`src/rtl/delta_engine.sv`:
```
// delta_engine: backprop delta unit. Hidden mode runs an NN-step MAC across
// NC parallel lanes and gates the result by ReLU'(z). Output mode computes
// ReLU(z) - t. The saturated result forks to two valid/ready consumers.

// Per-lane accumulator and delta finaliser
module delta_engine_lane #(
  parameter int WD = 8,
  parameter int WA = 10,
  parameter int WS = 18,
  parameter int WF = 4
) (
  input  logic          i_clk,
  input  logic          i_rst_n,
  input  logic          i_clr,
  input  logic          i_mac,
  input  logic          i_mode,
  input  logic [WD-1:0] i_w,
  input  logic [WD-1:0] i_d,
  input  logic [WA-1:0] i_z,
  input  logic [WD-1:0] i_t,
  output logic [WD-1:0] o_res
);
  localparam logic signed [WS-1:0] S_MAX = WS'((2**(WD-1)) - 1);
  localparam logic signed [WS-1:0] S_MIN = ~S_MAX;  // -2^(WD-1)
  localparam logic signed [WA-1:0] Z_MAX = WA'((2**(WD-1)) - 1);

  logic signed [2*WD-1:0] w_prod;
  logic signed [WS-1:0]   r_acc;
  logic signed [WS-1:0]   w_shf;
  logic signed [WD:0]     w_diff;
  logic [WD-1:0]          w_hsat, w_y, w_osat;
  logic                   w_zpos;

  assign w_prod = $signed(i_w) * $signed(i_d);

  // Accumulate w*delta each MAC cycle; cleared when a hidden transaction is accepted
  always_ff @(posedge i_clk or negedge i_rst_n) begin
    if (!i_rst_n)   r_acc <= '0;
    else if (i_clr) r_acc <= '0;
    else if (i_mac) r_acc <= r_acc + {{(WS-2*WD){w_prod[2*WD-1]}}, w_prod};
  end

  // Hidden: ReLU'(z) * sat(acc >>> WF). Output: sat(sat(ReLU(z)) - t) at WD+1 bits
  always_comb begin
    w_shf = r_acc >>> WF;
    if (w_shf > S_MAX)      w_hsat = S_MAX[WD-1:0];
    else if (w_shf < S_MIN) w_hsat = S_MIN[WD-1:0];
    else                    w_hsat = w_shf[WD-1:0];
    w_zpos = !i_z[WA-1] && (i_z != '0);
    if (i_z[WA-1])                w_y = '0;
    else if ($signed(i_z) > Z_MAX) w_y = Z_MAX[WD-1:0];
    else                          w_y = i_z[WD-1:0];
    w_diff = $signed({1'b0, w_y}) - $signed({i_t[WD-1], i_t});
    if (w_diff[WD] != w_diff[WD-1])
      w_osat = w_diff[WD] ? {1'b1, {(WD-1){1'b0}}} : {1'b0, {(WD-1){1'b1}}};
    else
      w_osat = w_diff[WD-1:0];
    if (i_mode) o_res = w_zpos ? w_hsat : '0;
    else        o_res = w_osat;
  end
endmodule

// Top: join, MAC sequencing, finalise and fork
module delta_engine #(
  parameter int NP = 4,
  parameter int NC = 4,
  parameter int NN = 4,
  parameter int WI = 4,
  parameter int WF = 4
) (
  input  logic                iCLK,
  input  logic                iRST,
  input  logic                iMode,
  input  logic                iValid_AS_Accum,
  output logic                oReady_AS_Accum,
  input  logic [NC*($clog2(NP)+WI+WF)-1:0] iData_AS_Accum,
  input  logic                iValid_AS_Weight,
  output logic                oReady_AS_Weight,
  input  logic [NN*NC*(WI+WF)-1:0] iData_AS_Weight,
  input  logic                iValid_AS_Delta,
  output logic                oReady_AS_Delta,
  input  logic [NN*(WI+WF)-1:0] iData_AS_Delta,
  input  logic                iValid_AS_Target,
  output logic                oReady_AS_Target,
  input  logic [NC*(WI+WF)-1:0] iData_AS_Target,
  output logic                oValid_BM_Delta0,
  input  logic                iReady_BM_Delta0,
  output logic [NC*(WI+WF)-1:0] oData_BM_Delta0,
  output logic                oValid_BM_Delta1,
  input  logic                iReady_BM_Delta1,
  output logic [NC*(WI+WF)-1:0] oData_BM_Delta1
);
  localparam int WD = WI + WF;
  localparam int WA = $clog2(NP) + WI + WF;
  localparam int WS = 2*WD + $clog2(NN) + 1;
  localparam int KW = (NN > 1) ? $clog2(NN) : 1;

  typedef enum logic [1:0] {S_IDLE, S_MAC, S_FIN, S_OUT} state_t;

  state_t                        r_state, w_next;
  logic                          r_mode;
  logic [NC-1:0][WA-1:0]         r_z;
  logic [NN-1:0][NC-1:0][WD-1:0] r_w;
  logic [NN-1:0][WD-1:0]         r_d;
  logic [NC-1:0][WD-1:0]         r_t, r_data, w_res;
  logic [KW-1:0]                 r_k;
  logic                          r_v0, r_v1;
  logic                          w_join_h, w_join_o, w_accept;
  logic                          w_hs0, w_hs1, w_last, w_clr, w_mac;

  assign w_hs0  = r_v0 && iReady_BM_Delta0;
  assign w_hs1  = r_v1 && iReady_BM_Delta1;
  assign w_last = (r_k == KW'(NN - 1));
  assign w_clr  = w_accept && iMode;
  assign w_mac  = (r_state == S_MAC);

  // State register
  always_ff @(posedge iCLK or negedge iRST) begin
    if (!iRST) r_state <= S_IDLE;
    else       r_state <= w_next;
  end

  // Next state: OUT returns to IDLE once both branches have handshaked
  always_comb begin
    w_next = r_state;
    case (r_state)
      S_IDLE:  if (w_accept) w_next = iMode ? S_MAC : S_FIN;
      S_MAC:   if (w_last) w_next = S_FIN;
      S_FIN:   w_next = S_OUT;
      S_OUT:   if ((!r_v0 || w_hs0) && (!r_v1 || w_hs1)) w_next = S_IDLE;
      default: w_next = S_IDLE;
    endcase
  end

  // Join readies: only in IDLE and only with the complete valid set for the mode
  always_comb begin
    w_join_h         = iMode && iValid_AS_Accum && iValid_AS_Weight && iValid_AS_Delta;
    w_join_o         = !iMode && iValid_AS_Accum && iValid_AS_Target;
    w_accept         = iRST && (r_state == S_IDLE) && (w_join_h || w_join_o);
    oReady_AS_Accum  = w_accept;
    oReady_AS_Weight = w_accept && iMode;
    oReady_AS_Delta  = w_accept && iMode;
    oReady_AS_Target = w_accept && !iMode;
  end

  // Capture the transaction at acceptance; step the MAC index
  always_ff @(posedge iCLK or negedge iRST) begin
    if (!iRST) begin
      r_mode <= 1'b0;
      r_z    <= '0;
      r_w    <= '0;
      r_d    <= '0;
      r_t    <= '0;
      r_k    <= '0;
    end else if (w_accept) begin
      r_mode <= iMode;
      r_z    <= iData_AS_Accum;
      r_w    <= iData_AS_Weight;
      r_d    <= iData_AS_Delta;
      r_t    <= iData_AS_Target;
      r_k    <= '0;
    end else if (w_mac) begin
      r_k    <= r_k + KW'(1);
    end
  end

  // Register the result in FIN; each branch valid drops after its own handshake
  always_ff @(posedge iCLK or negedge iRST) begin
    if (!iRST) begin
      r_data <= '0;
      r_v0   <= 1'b0;
      r_v1   <= 1'b0;
    end else if (r_state == S_FIN) begin
      r_data <= w_res;
      r_v0   <= 1'b1;
      r_v1   <= 1'b1;
    end else begin
      if (w_hs0) r_v0 <= 1'b0;
      if (w_hs1) r_v1 <= 1'b0;
    end
  end

  for (genvar c = 0; c < NC; c++) begin : g_lane
    delta_engine_lane #(.WD(WD), .WA(WA), .WS(WS), .WF(WF)) u_lane (
      .i_clk   (iCLK),
      .i_rst_n (iRST),
      .i_clr   (w_clr),
      .i_mac   (w_mac),
      .i_mode  (r_mode),
      .i_w     (r_w[r_k][c]),
      .i_d     (r_d[r_k]),
      .i_z     (r_z[c]),
      .i_t     (r_t[c]),
      .o_res   (w_res[c])
    );
  end

  assign oValid_BM_Delta0 = r_v0;
  assign oValid_BM_Delta1 = r_v1;
  assign oData_BM_Delta0  = r_data;
  assign oData_BM_Delta1  = r_data;
endmodule

```
`config.mk`:
```
export PLATFORM = ihp-sg13g2
export DESIGN_NAME = delta_engine
export DESIGN_NICKNAME = d
export VERILOG_FILES = /design/src/rtl/delta_engine.sv
export SDC_FILE = /design/constraint.sdc
export NUM_CORES = 1
export LEC_CHECK = 0
export ABC_AREA = 1
export BUFFER_PORTS_ARGS = -buffer_cell sg13g2_buf_2
export CAP_MARGIN = 20
export CORE_AREA = 22 22 315 318
export CTS_BUF_LIST = sg13g2_buf_8
export DETAILED_ROUTE_END_ITERATION = 6
export DIE_AREA = 0 0 337 340
export PLACE_DENSITY = 0.89
export SETUP_SLACK_MARGIN = 0.02
export SLEW_MARGIN = 40
export SYNTH_ARGS = -nofsm -noshare
export SYNTH_HDL_FRONTEND = slang
export SYNTH_SLANG_ARGS = --single-unit
```
`constraint.sdc`:
```
create_clock -name iCLK -period 9.07 [get_ports iCLK]
set_input_delay 2.721 -clock iCLK [delete_from_list [all_inputs] [get_ports iCLK]]
set_output_delay 2.721 -clock iCLK [all_outputs]
set_load 0.01 [all_outputs]
```
==> impl_results.md, run 1 <==
- Worst Setup Slack, final: 2.72 ns
- Post-Route Setup TNS: 0 ns
- Seq/Total Area, Yosys: 29.5%
- Gate Count Post-Synth: 4460
- RSZ-0062 raised after global routing: false
- Average detailed-routed wire length per instance: 25.7 µm
- Hold bufs inserted after CTS: 0
- Initial core utilization: 66.8%
- Dominant cell type by count on the critical path: buf_2
- Row cnt: 78
- Number of nets with antenna violations after detailed routing: 0
- Global-route wire length before repair: 190 mm
- Max-cap violation count: 0
- Combined area of all synthesized cells: 57700 µm²
- # clock sinks: 347
- Number of nets in the layout: 5033
- Global routing usage summed across all routing layers: 13.9%
- Timing-limited maximum frequency: 157 MHz
- TritonCTS clock tree: done
- Taps Inserted: 0
- Clock edge transition at the registers on the reported setup and hold paths: 0.03 ns
- Number of diodes added for antenna fixing: 0
- Crit path capture type: output port
- Detailed Route Iter0 Violations: 2148
- Number of setup buffers added after CTS: 0
- Status: completed
- Top_reg_cell synth: dfrbpq_1
- Final Wtd Congestion: 0.565
- Critical path arrival: 3.63 ns
- Crit Path Class: input port to output port
- Resized Gates After CTS: 0
- Area of the die: 115000 µm²
- Relative slew slack: 75.7%
- Worst slew pin tran: 0.609 ns
- Number of flip-flops and latches in the synthesized netlist: 347
- Required time of the critical path: 6.35 ns
- Tmin final: 6.35 ns
- Slew Limit Fails: 0
- Yosys warns: 1
- Pins over their fanout limit: 0
- Initial antenna violation count: 0
- Depth of the most critical reg-to-reg path: 37
- Vias per Instance: 6.24
- Root buf cell: buf_8
- Number of hold violations in the final report: 0
- Clock latency on the worst-skew pair: 0.33 ns
- Level count of the clock H-tree: 3
- X dimension of the die: 337 µm
- Final worst clock skew: 0.0280 ns
- Die extent in y: 340 µm
- Max Buffers Root-to-Sink: 3
- Sequence of cells on the critical path: buf_2 -> nand2_1 -> a21oi_1 -> nand3_1 -> nor2_1 -> buf_2
- Period utilization: 70.0%
- Final setup fails: 0
- Distinct cell type count after synthesis: 39
- First-pass iteration count of the detailed router: 5
- Critical Path Max Stage Delay: 0.29 ns
- Maximum number of pins on one net before global-route repair: 9
- CP startpoint kind: input port
- Number of cells traversed by the worst hold path: 2
- Syn_nets: 4701
- Number of global-route vias before repair: 28264
- I/O pin count: 311
- Standard cell core area: 86300 µm²
- Inserted Clock Buffers: 54
- Mean post-synth cell area: 12.9 µm²
- Layout overhead on the synthesized area: 3.36%
- Buffers on Ports: 310
- Count of unresolved DRC violations after routing: 0
- Fraction of layout instances using a drive strength above 1: 16.5%
- HP Class: flop to flop
- GRT overflow: 0
- Wirelength, routed: 123 mm
- Setup slack after placement: 2.69 ns
- Total number of vias: 29915
- Worst-path maximum fanout: 6
- Library cell contributing the largest single delay on the critical path: nor2_1
- HPWL after detailed placement: 102 mm
path summary, 6_finish.rpt:
path                           from                         end  slack, ns
max in group asynchronous      iRST                      r_z[5]       4.46
max reg2reg                  r_k[0]  g_lane[0].u_lane.r_acc[18]       4.11
min in group asynchronous      iRST  g_lane[1].u_lane.r_acc[15]       2.91
min                        r_w[100]                    r_w[100]       0.30
max                            iRST             oReady_AS_Delta       2.72
min reg2reg                r_w[100]                    r_w[100]       0.30
flip-flops by register name, summed over array words and instances, names as in the netlist:
signal,count
r_k,2
r_d,32
r_mode,1
oValid_BM_Delta1,1
g_lane.u_lane.r_acc,76
r_t,32
r_z,40
oValid_BM_Delta0,1
r_w,128
oData_BM_Delta0,32
r_state,2
synth_stat cells (28+ instances only):
master	count	area (µm²)
o21ai_1	197	1790
dfrbpq_1	347	17000
mux2_1	158	2870
buf_1	130	943
buf_16	34	1540
and2_1	37	336
inv_1	458	2490
nor2_1	478	3470
nor2_2	84	914
xor2_1	151	2190
buf_8	29	684
nand2_1	645	4680
a22oi_1	50	542
nand2b_1	109	989
nor2b_1	46	417
a21o_1	69	876
nand3_1	324	2940
nand2_2	243	2650
xnor2_1	322	4670
nor3_1	28	254
nand3b_1	43	546
a21oi_1	297	2690
final cells by class:
| cell class | count | area [µm²] |
|---|---|---|
| multi-input cells | 3372 | 34000 |
| repair buffers | 521 | 4340 |
| flip-flops and latches | 347 | 17000 |
| clock inverters | 4 | 36.3 |
| clock buffers | 57 | 1340 |
| fillers | 4193 | 26700 |
| inverters | 496 | 2870 |
worst max-delay path: cells and delay by family:
kind,cells,cell delay [ns]
and+or+nand+nor,3,0.52
buffers and inverters,2,0.30
AOI/OAI and AO/OA,1,0.08
cells by family (layout without fill, tap and decap cells):
group | Yosys count | in the layout | share of synthesized area (%)
buf+inv | 741 | 1078 | 11.5
xor+xnor | 473 | 473 | 11.9
compound gates | 641 | 641 | 10.9
mux | 158 | 158 | 4.97
flops | 347 | 347 | 29.5
simple gates | 2100 | 2100 | 31.2
metrics by stage:
step                cells  util [%]  area [µm²]  hold slack (ns)
finish               4797      69.0       59600            0.297
global route         4797      69.0       59600            0.314
CTS                  4797      69.0       59600            0.296
detailed placement   4736      67.4       58200            0.286
global placement     4736      67.4       58200            0.282
floorplan            4460         -       57700            0.266
per-layer routing:
layer	GRT usage, %	wire [µm]	vias up	share of wire, %
Metal1	-	-	15086	-
Metal2	35.7	63300	13453	51
Metal3	20.5	50400	1364	41
Metal4	0.798	9290	12	7.5
Metal5	0	208	-	0.17
cells in the final DEF, fill, tap and decap left out, types with 8 or more instances in the layout:
cell type,Yosys,final
nand2_1,645,645
nor2_1,478,478
inv_1,458,458
dfrbpq_1,347,347
nand3_1,324,324
xnor2_1,322,322
buf_2,25,310
a21oi_1,297,297
nand2_2,243,243
buf_1,130,211
o21ai_1,197,197
mux2_1,158,158
xor2_1,151,151
nand2b_1,109,109
nor2_2,84,84
a21o_1,69,69
buf_8,29,57
a22oi_1,50,50
nor2b_1,46,46
nand3b_1,43,43
and2_1,37,37
nor3_1,28,28
inv_2,26,28
a21oi_2,23,23
nand2b_2,20,20
nand4_1,16,16
inv_4,9,11
nor4_1,9,9
nor2b_2,8,8
Power of run 1 is left out: the tool's default activity adds up to more than one toggle a clock period on the data nets, which glitch-free logic cannot reach.
==> inputs of run 2 (changes only) <==
CORE_AREA = 22 22 326 329   (was 22 22 315 318)
DIE_AREA = 0 0 348 351   (was 0 0 337 340)
PLACE_DENSITY = 0.83   (was 0.89)
clock period = 5.95 ns   (was 9.07 ns; I/O delays follow)
==> run 2 against run 1 <==
Against the previous run: first-iteration DRC count is 14% lower; cell count is 0.10% lower; register-to-register slack worse by 2.9 ns; utilization is 5.0 points lower; clock-buffer cell count stayed put; global-route usage is 1.2 points lower; critical path depth stayed put; hold slack worse by 0.0022 ns; sequential share of layout area hardly changed; non-clock buffer count is 6 lower.
==> impl_results.md, run 2 (synthesized netlist as in run 1, its figures left out) <==
- Status: completed
- Crit path from: iRST
- Relative slew slack: 72.2%
- Number of hold violations in the final report: 0
- Max Buffers Root-to-Sink: 3
- Slew Limit Fails: 0
- Most common cell after layout, fill and taps aside: nand2_1
- Taps Inserted: 0
- Detailed Route Iter0 Violations: 1851
- Reg-to-reg slack, setup: 1.18 ns
- First-pass iteration count of the detailed router: 6
- Global-route wire length before repair: 184 mm
- Average detailed-routed wire length per instance: 25.2 µm
- CP startpoint kind: input port
- Number of diodes added for antenna fixing: 0
- HPWL after detailed placement: 101 mm
- Hold bufs inserted after CTS: 0
- Final worst clock skew: 0.0210 ns
- Vias per Instance: 6.07
- Registers with the most flip-flops: r_w (128), g_lane.u_lane.r_acc (76), r_z (40)
- Row cnt: 81
- Initial core utilization: 62.0%
- Level count of the clock H-tree: 3
- Start of the worst register-to-register path: r_k[0]
- Final setup fails: 0
- Buffers on Ports: 310
- Tmin final: 4.83 ns
- Busiest layer in global routing: Metal2
- Dominant cell type by count on the critical path: buf_2
- Number of global-route vias before repair: 27583
- Layout overhead on the synthesized area: 3.29%
- Count of unresolved DRC violations after routing: 0
- Total buffers and inverters traversed by the critical path: 2
- Maximum number of pins on one net before global-route repair: 9
- Clock edge transition at the registers on the reported setup and hold paths: 0.03 ns
- Largest delay contributor family on the critical path: simple AND/OR/NAND/NOR gates
- Sequential cell area: 17000 µm²
- Root buf cell: buf_8
- Final Wtd Congestion: 0.605
- TritonCTS clock tree: done
- Depth of the most critical reg-to-reg path: 42
- Library cell contributing the largest single delay on the critical path: nor2_1
- Wirelength, routed: 121 mm
- Worst slew pin tran: 0.696 ns
- Clock latency on the worst-skew pair: 0.33 ns
- Timing-limited maximum frequency: 207 MHz
- Critical Path Max Stage Delay: 0.39 ns
- Pins over their fanout limit: 0
- Worst-path maximum fanout: 8
- Number of nets in the layout: 5027
- Number of nets with antenna violations after detailed routing: 0
- Reg-to-reg critical path endpoint: g_lane[0].u_lane.r_acc[18]
- Global-route track usage on Metal3: 19.9%
- Max-cap violation count: 0
- Most frequent cells in the layout: nand2_1, nor2_1, inv_1
- Critical path arrival: 3.04 ns
- Metal4 GRT Util: 0.696%
- Count of cell instances traversed by the critical path: 6
- Metal2 usage: 31.0%
- Required time of the critical path: 4.16 ns
- HP Class: flop to flop
- Resized Gates After CTS: 0
- Crit Path Class: input port to output port
- Die extent in y: 351 µm
- Initial antenna violation count: 1
- Inserted Clock Buffers: 54
- Filler instances: 4842
- Total number of vias: 29079
- Register name with the most flops: r_w
- I/O pin count: 311
- Sequence of cells on the critical path: buf_2 -> nand2_1 -> a21oi_1 -> nand3_1 -> nor2_1 -> buf_2
- Area taken by multi-input logic gates: 34000 µm²
- Standard cell core area: 93000 µm²
- X dimension of the die: 348 µm
- RSZ-0062 raised after global routing: false
- Max FFs per register: 128
- Number of setup buffers added after CTS: 0
- Global routing usage summed across all routing layers: 12.6%
- Timing endpoint of the critical path: oReady_AS_Weight
- Area of the die: 122000 µm²
- Crit path capture type: output port
- GRT overflow: 0
- Period utilization: 81.2%
- Fraction of layout instances using a drive strength above 1: 16.5%
- # clock sinks: 347
- Post-Route Setup TNS: 0 ns
[run 2: changes by cell type in the layout (fill, tap and decap cells not counted)]
cell	change
buf_1	-6
inv_1	+2
inv_2	-1
[run 2: metal layers]
| layer | share of wire [%] | up-vias | wire length [µm] |
|---|---|---|---|
| Metal1 | - | 15060 | - |
| Metal2 | 50 | 12916 | 59900 |
| Metal3 | 44 | 1087 | 52600 |
| Metal4 | 6.7 | 16 | 8120 |
| Metal5 | 0.070 | - | 85 |
[run 2: area by class of cell]
type | count | area share [%]
multi-input combinational | 3372 | 57.1
clock inverter | 5 | 0.0670
timing repair buffer | 515 | 7.22
sequential | 347 | 28.5
inverter | 496 | 4.81
clock buffer | 57 | 2.26
[run 2: how the worst min path moves through the flow]
stage	from	to	slack, ns	cells after the start
after floorplan	g_lane[2].u_lane.r_acc[0]	g_lane[2].u_lane.r_acc[0]	0.27	2
after global placement	r_w[96]	r_w[96]	0.28	2
after detailed placement	r_w[105]	r_w[105]	0.29	2
after CTS	r_w[120]	r_w[120]	0.29	2
after global routing	r_w[120]	r_w[120]	0.30	2
final	r_w[98]	r_w[98]	0.29	2
[run 2: tightest hold or removal path: cells and delay by family, from the launching register on]
kind,cells,cell delay (ns)
DFF,1,0.17
AOI/OAI and AO/OA,1,0.05
buffers and inverters,1,0.04
[run 2: through the flow]
stage	utilization, %	hold WS [ns]	std cells	cell area, µm²	setup slack (ns)
after floorplan	-	0.266	4460	57700	1.68
after CTS	64.0	0.293	4792	59600	1.14
after detailed placement	62.5	0.286	4730	58200	1.15
after global placement	62.5	0.281	4730	58200	1.19
after global routing	64.0	0.304	4792	59600	0.681
final	64.0	0.295	4792	59600	1.12
Power of run 2 is left out for the same reason.
==> inputs of run 3 (changes only) <==
ABC_AREA = 0   (was 1)
CORE_AREA = 22 22 347 350   (was 22 22 326 329)
DIE_AREA = 0 0 369 372   (was 0 0 348 351)
PLACE_DENSITY = 0.79   (was 0.83)
clock period = 4.1 ns   (was 5.95 ns; I/O delays follow)
==> run 3 against run 2 <==
Against the previous run: the run now ends with negative setup slack unresolved; critical path type is now flop to flop; hold slack better by 0.0089 ns; register-to-register slack got worse by 1.4 ns; largest cell class unchanged; synthesized area is 3.5% higher; via count is 13% higher; synthesized cell count is 1.2% lower; clock skew shrank 0.0033 ns; global-route usage is 0.59 points lower.
==> impl_results.md, run 3 <==
- Number of nets with antenna violations after detailed routing: 0
- Crit Path Class: flop to flop
- Global-route wire length before repair: 203 mm
- Period utilization: 105%
- Fraction of layout instances using a drive strength above 1: 12.4%
- Maximum number of pins on one net before global-route repair: 9
- Hold bufs inserted after CTS: 0
- Clock edge transition at the registers on the reported setup and hold paths: 0.03 ns
- Metal2 layer wirelength in the final routing: 62.6 mm
- Clock latency on the worst-skew pair: 0.33 ns
- Number of diodes added for antenna fixing: 0
- Top_reg_cell synth: dfrbpq_1
- Most common cell after layout, fill and taps aside: buf_1
- Max Buffers Root-to-Sink: 3
- Distinct cell type count after synthesis: 36
- Pins over their fanout limit: 0
- Required time of the critical path: 4.31 ns
- Routed length on Metal3: 62.7 mm
- Start of the worst register-to-register path: r_k[0]
- Row cnt: 86
- Final Wtd Congestion: 0.568
- Final setup fails: 19
- Timing-limited maximum frequency: 233 MHz
- Depth of the most critical reg-to-reg path: 31
- GRT overflow: 0
- Number of global-route vias before repair: 31606
- Vias per Instance: 6.24
- Layout overhead on the synthesized area: 14.3%
- Initial antenna violation count: 0
- X dimension of the die: 369 µm
- Syn_nets: 4647
- # clock sinks: 347
- RSZ-0062 raised after global routing: true
- Max-cap violation count: 0
- Crit path capture type: flop
- Worst hold path endpoint: g_lane[3].u_lane.r_acc[2]
- Combined area of all synthesized cells: 59700 µm²
- Yosys warns: 1
- Total number of vias: 32896
- Global routing usage summed across all routing layers: 12.0%
- Relative slew slack: 79.7%
- First-pass iteration count of the detailed router: 5
- Root buf cell: buf_8
- Buffers on Ports: 310
- Cell types occupying the most area after synthesis: dfrbpq_1, xnor2_1, mux2_1
- Worst-path maximum fanout: 8
- Mean post-synth cell area: 13.5 µm²
- Number of nets in the layout: 5504
- Min-delay src: g_lane[3].u_lane.r_acc[2]
- Number of flip-flops and latches in the synthesized netlist: 347
- HPWL after detailed placement: 106 mm
- Standard cell core area: 105000 µm²
- Dominant cell type by count on the critical path: buf_1
- Sequential cell area: 17000 µm²
- Initial core utilization: 56.6%
- Critical path arrival: 4.51 ns
- Library cell contributing the largest single delay on the critical path: mux4_1
- Average detailed-routed wire length per instance: 25.2 µm
- Number of cells traversed by the worst hold path: 1
- Number of hold violations in the final report: 0
- Seq/Total Area, Yosys: 28.5%
- Area taken by multi-input logic gates: 37200 µm²
- Registers with the most flip-flops: r_w (128), g_lane.u_lane.r_acc (76), r_z (40)
- Status: finished with violations
- Share of the synthesized area in the top cell type: 28.5%
- HP Class: flop to flop
- TritonCTS clock tree: done
- Level count of the clock H-tree: 3
- Detailed Route Iter0 Violations: 1894
- Reg-to-reg critical path endpoint: g_lane[1].u_lane.r_acc[17]
- Cell type with the largest total area after synthesis: dfrbpq_1
- Filler instances: 5434
- Utilization after layout: 64.7%
- Metal4 routed WL: 7.49 mm
- Gate Count Post-Synth: 4406
- Register name with the most flops: r_w
- Die extent in y: 372 µm
- Final worst clock skew: 0.0177 ns
- Failing checks: negative setup slack
- Area of the die: 137000 µm²
- Most repeated cell in the gate-level netlist after synthesis: nand2_1
- Tmin final: 4.30 ns
- Slew Limit Fails: 0
- Critical Path Max Stage Delay: 0.31 ns
- I/O pin count: 311
- Wirelength, routed: 133 mm
- Most frequent cells in the layout: buf_1, nand2_1, o21ai_1
- Max FFs per register: 128
- Commonest cells in the synthesized netlist: nand2_1, o21ai_1, buf_1
- Count of unresolved DRC violations after routing: 0
- Inserted Clock Buffers: 54
- Taps Inserted: 0
- Worst slew pin tran: 0.510 ns
- CP startpoint kind: flop
- Worst Setup Slack, final: -0.201 ns
- Reg-to-reg slack, setup: -0.20 ns
## run 3: cell families (layout without fill, tap and decap cells)
group,Yosys count,in the layout,share of synthesized area [%]
xor+xnor,491,491,11.9
flops,347,347,28.5
simple gates,1546,1546,22.0
compound gates,1025,1025,17.3
buf+inv,694,1560,9.69
mux,303,303,10.6
## run 3: worst max-delay path by stage
| stage | startpoint | end | depth (start not counted) |
|---|---|---|---|
| 2_1_floorplan | r_k[0] | g_lane[1].u_lane.r_acc[16] | 31 |
| 3_3_place_gp | r_k[0] | g_lane[3].u_lane.r_acc[18] | 27 |
| 3_5_place_dp | r_k[0] | g_lane[2].u_lane.r_acc[16] | 27 |
| 4_1_cts | r_k[0] | g_lane[1].u_lane.r_acc[17] | 29 |
| 5_1_grt | r_k[0] | g_lane[1].u_lane.r_acc[17] | 31 |
| 6_report | r_k[0] | g_lane[1].u_lane.r_acc[17] | 31 |
## run 3: through the flow
| step | std cells | hold slack [ns] | worst slack (ns) | cell area (µm²) | setup TNS (ns) |
|---|---|---|---|---|---|
| floorplan | 4406 | 0.272 | 0.177 | 59700 | 0 |
| global placement | 4951 | 0.290 | -0.0148 | 64000 | -0.0570 |
| detailed placement | 4951 | 0.290 | -0.126 | 64000 | -1.14 |
| CTS | 5135 | 0.304 | 0.0200 | 66400 | 0 |
| global route | 5272 | 0.319 | -0.470 | 68200 | -8.81 |
| finish | 5272 | 0.304 | -0.201 | 68200 | -2.11 |
## run 3: worst max-delay path, delay by kind of cell, from the launching register on
kind                      cells  cell delay [ns]
muxes                         1             0.31
and+or+nand+nor               9             1.09
AOI/OAI and AO/OA            10             1.34
buffers and inverters         9             0.95
DFF                           1             0.19
xor gates and xnor gates      2             0.30
## run 3: layer usage
layer	GRT usage (%)	share of wire, %	vias up
Metal3	20.8	47	1228
Metal2	27.6	47	14706
Metal5	0	0.14	-
Metal1	-	-	16944
Metal4	0.409	5.6	18
## run 3: cell type report
cell class / count / area share, %
clock buffer: 57 / 1.97
clock inverter: 8 / 0.0771
inverter: 167 / 1.33
multi-input combinational: 3365 / 54.6
sequential: 347 / 24.9
timing repair buffer: 1328 / 17.1
## run 3: repair_timing
action                     4_1_cts  5_1_grt
gates resized for setup         29      136
setup buffers                  120      154
pin swaps                       66      192
setup endpoints to repair       17       31
Power of run 3 is left out for the same reason.
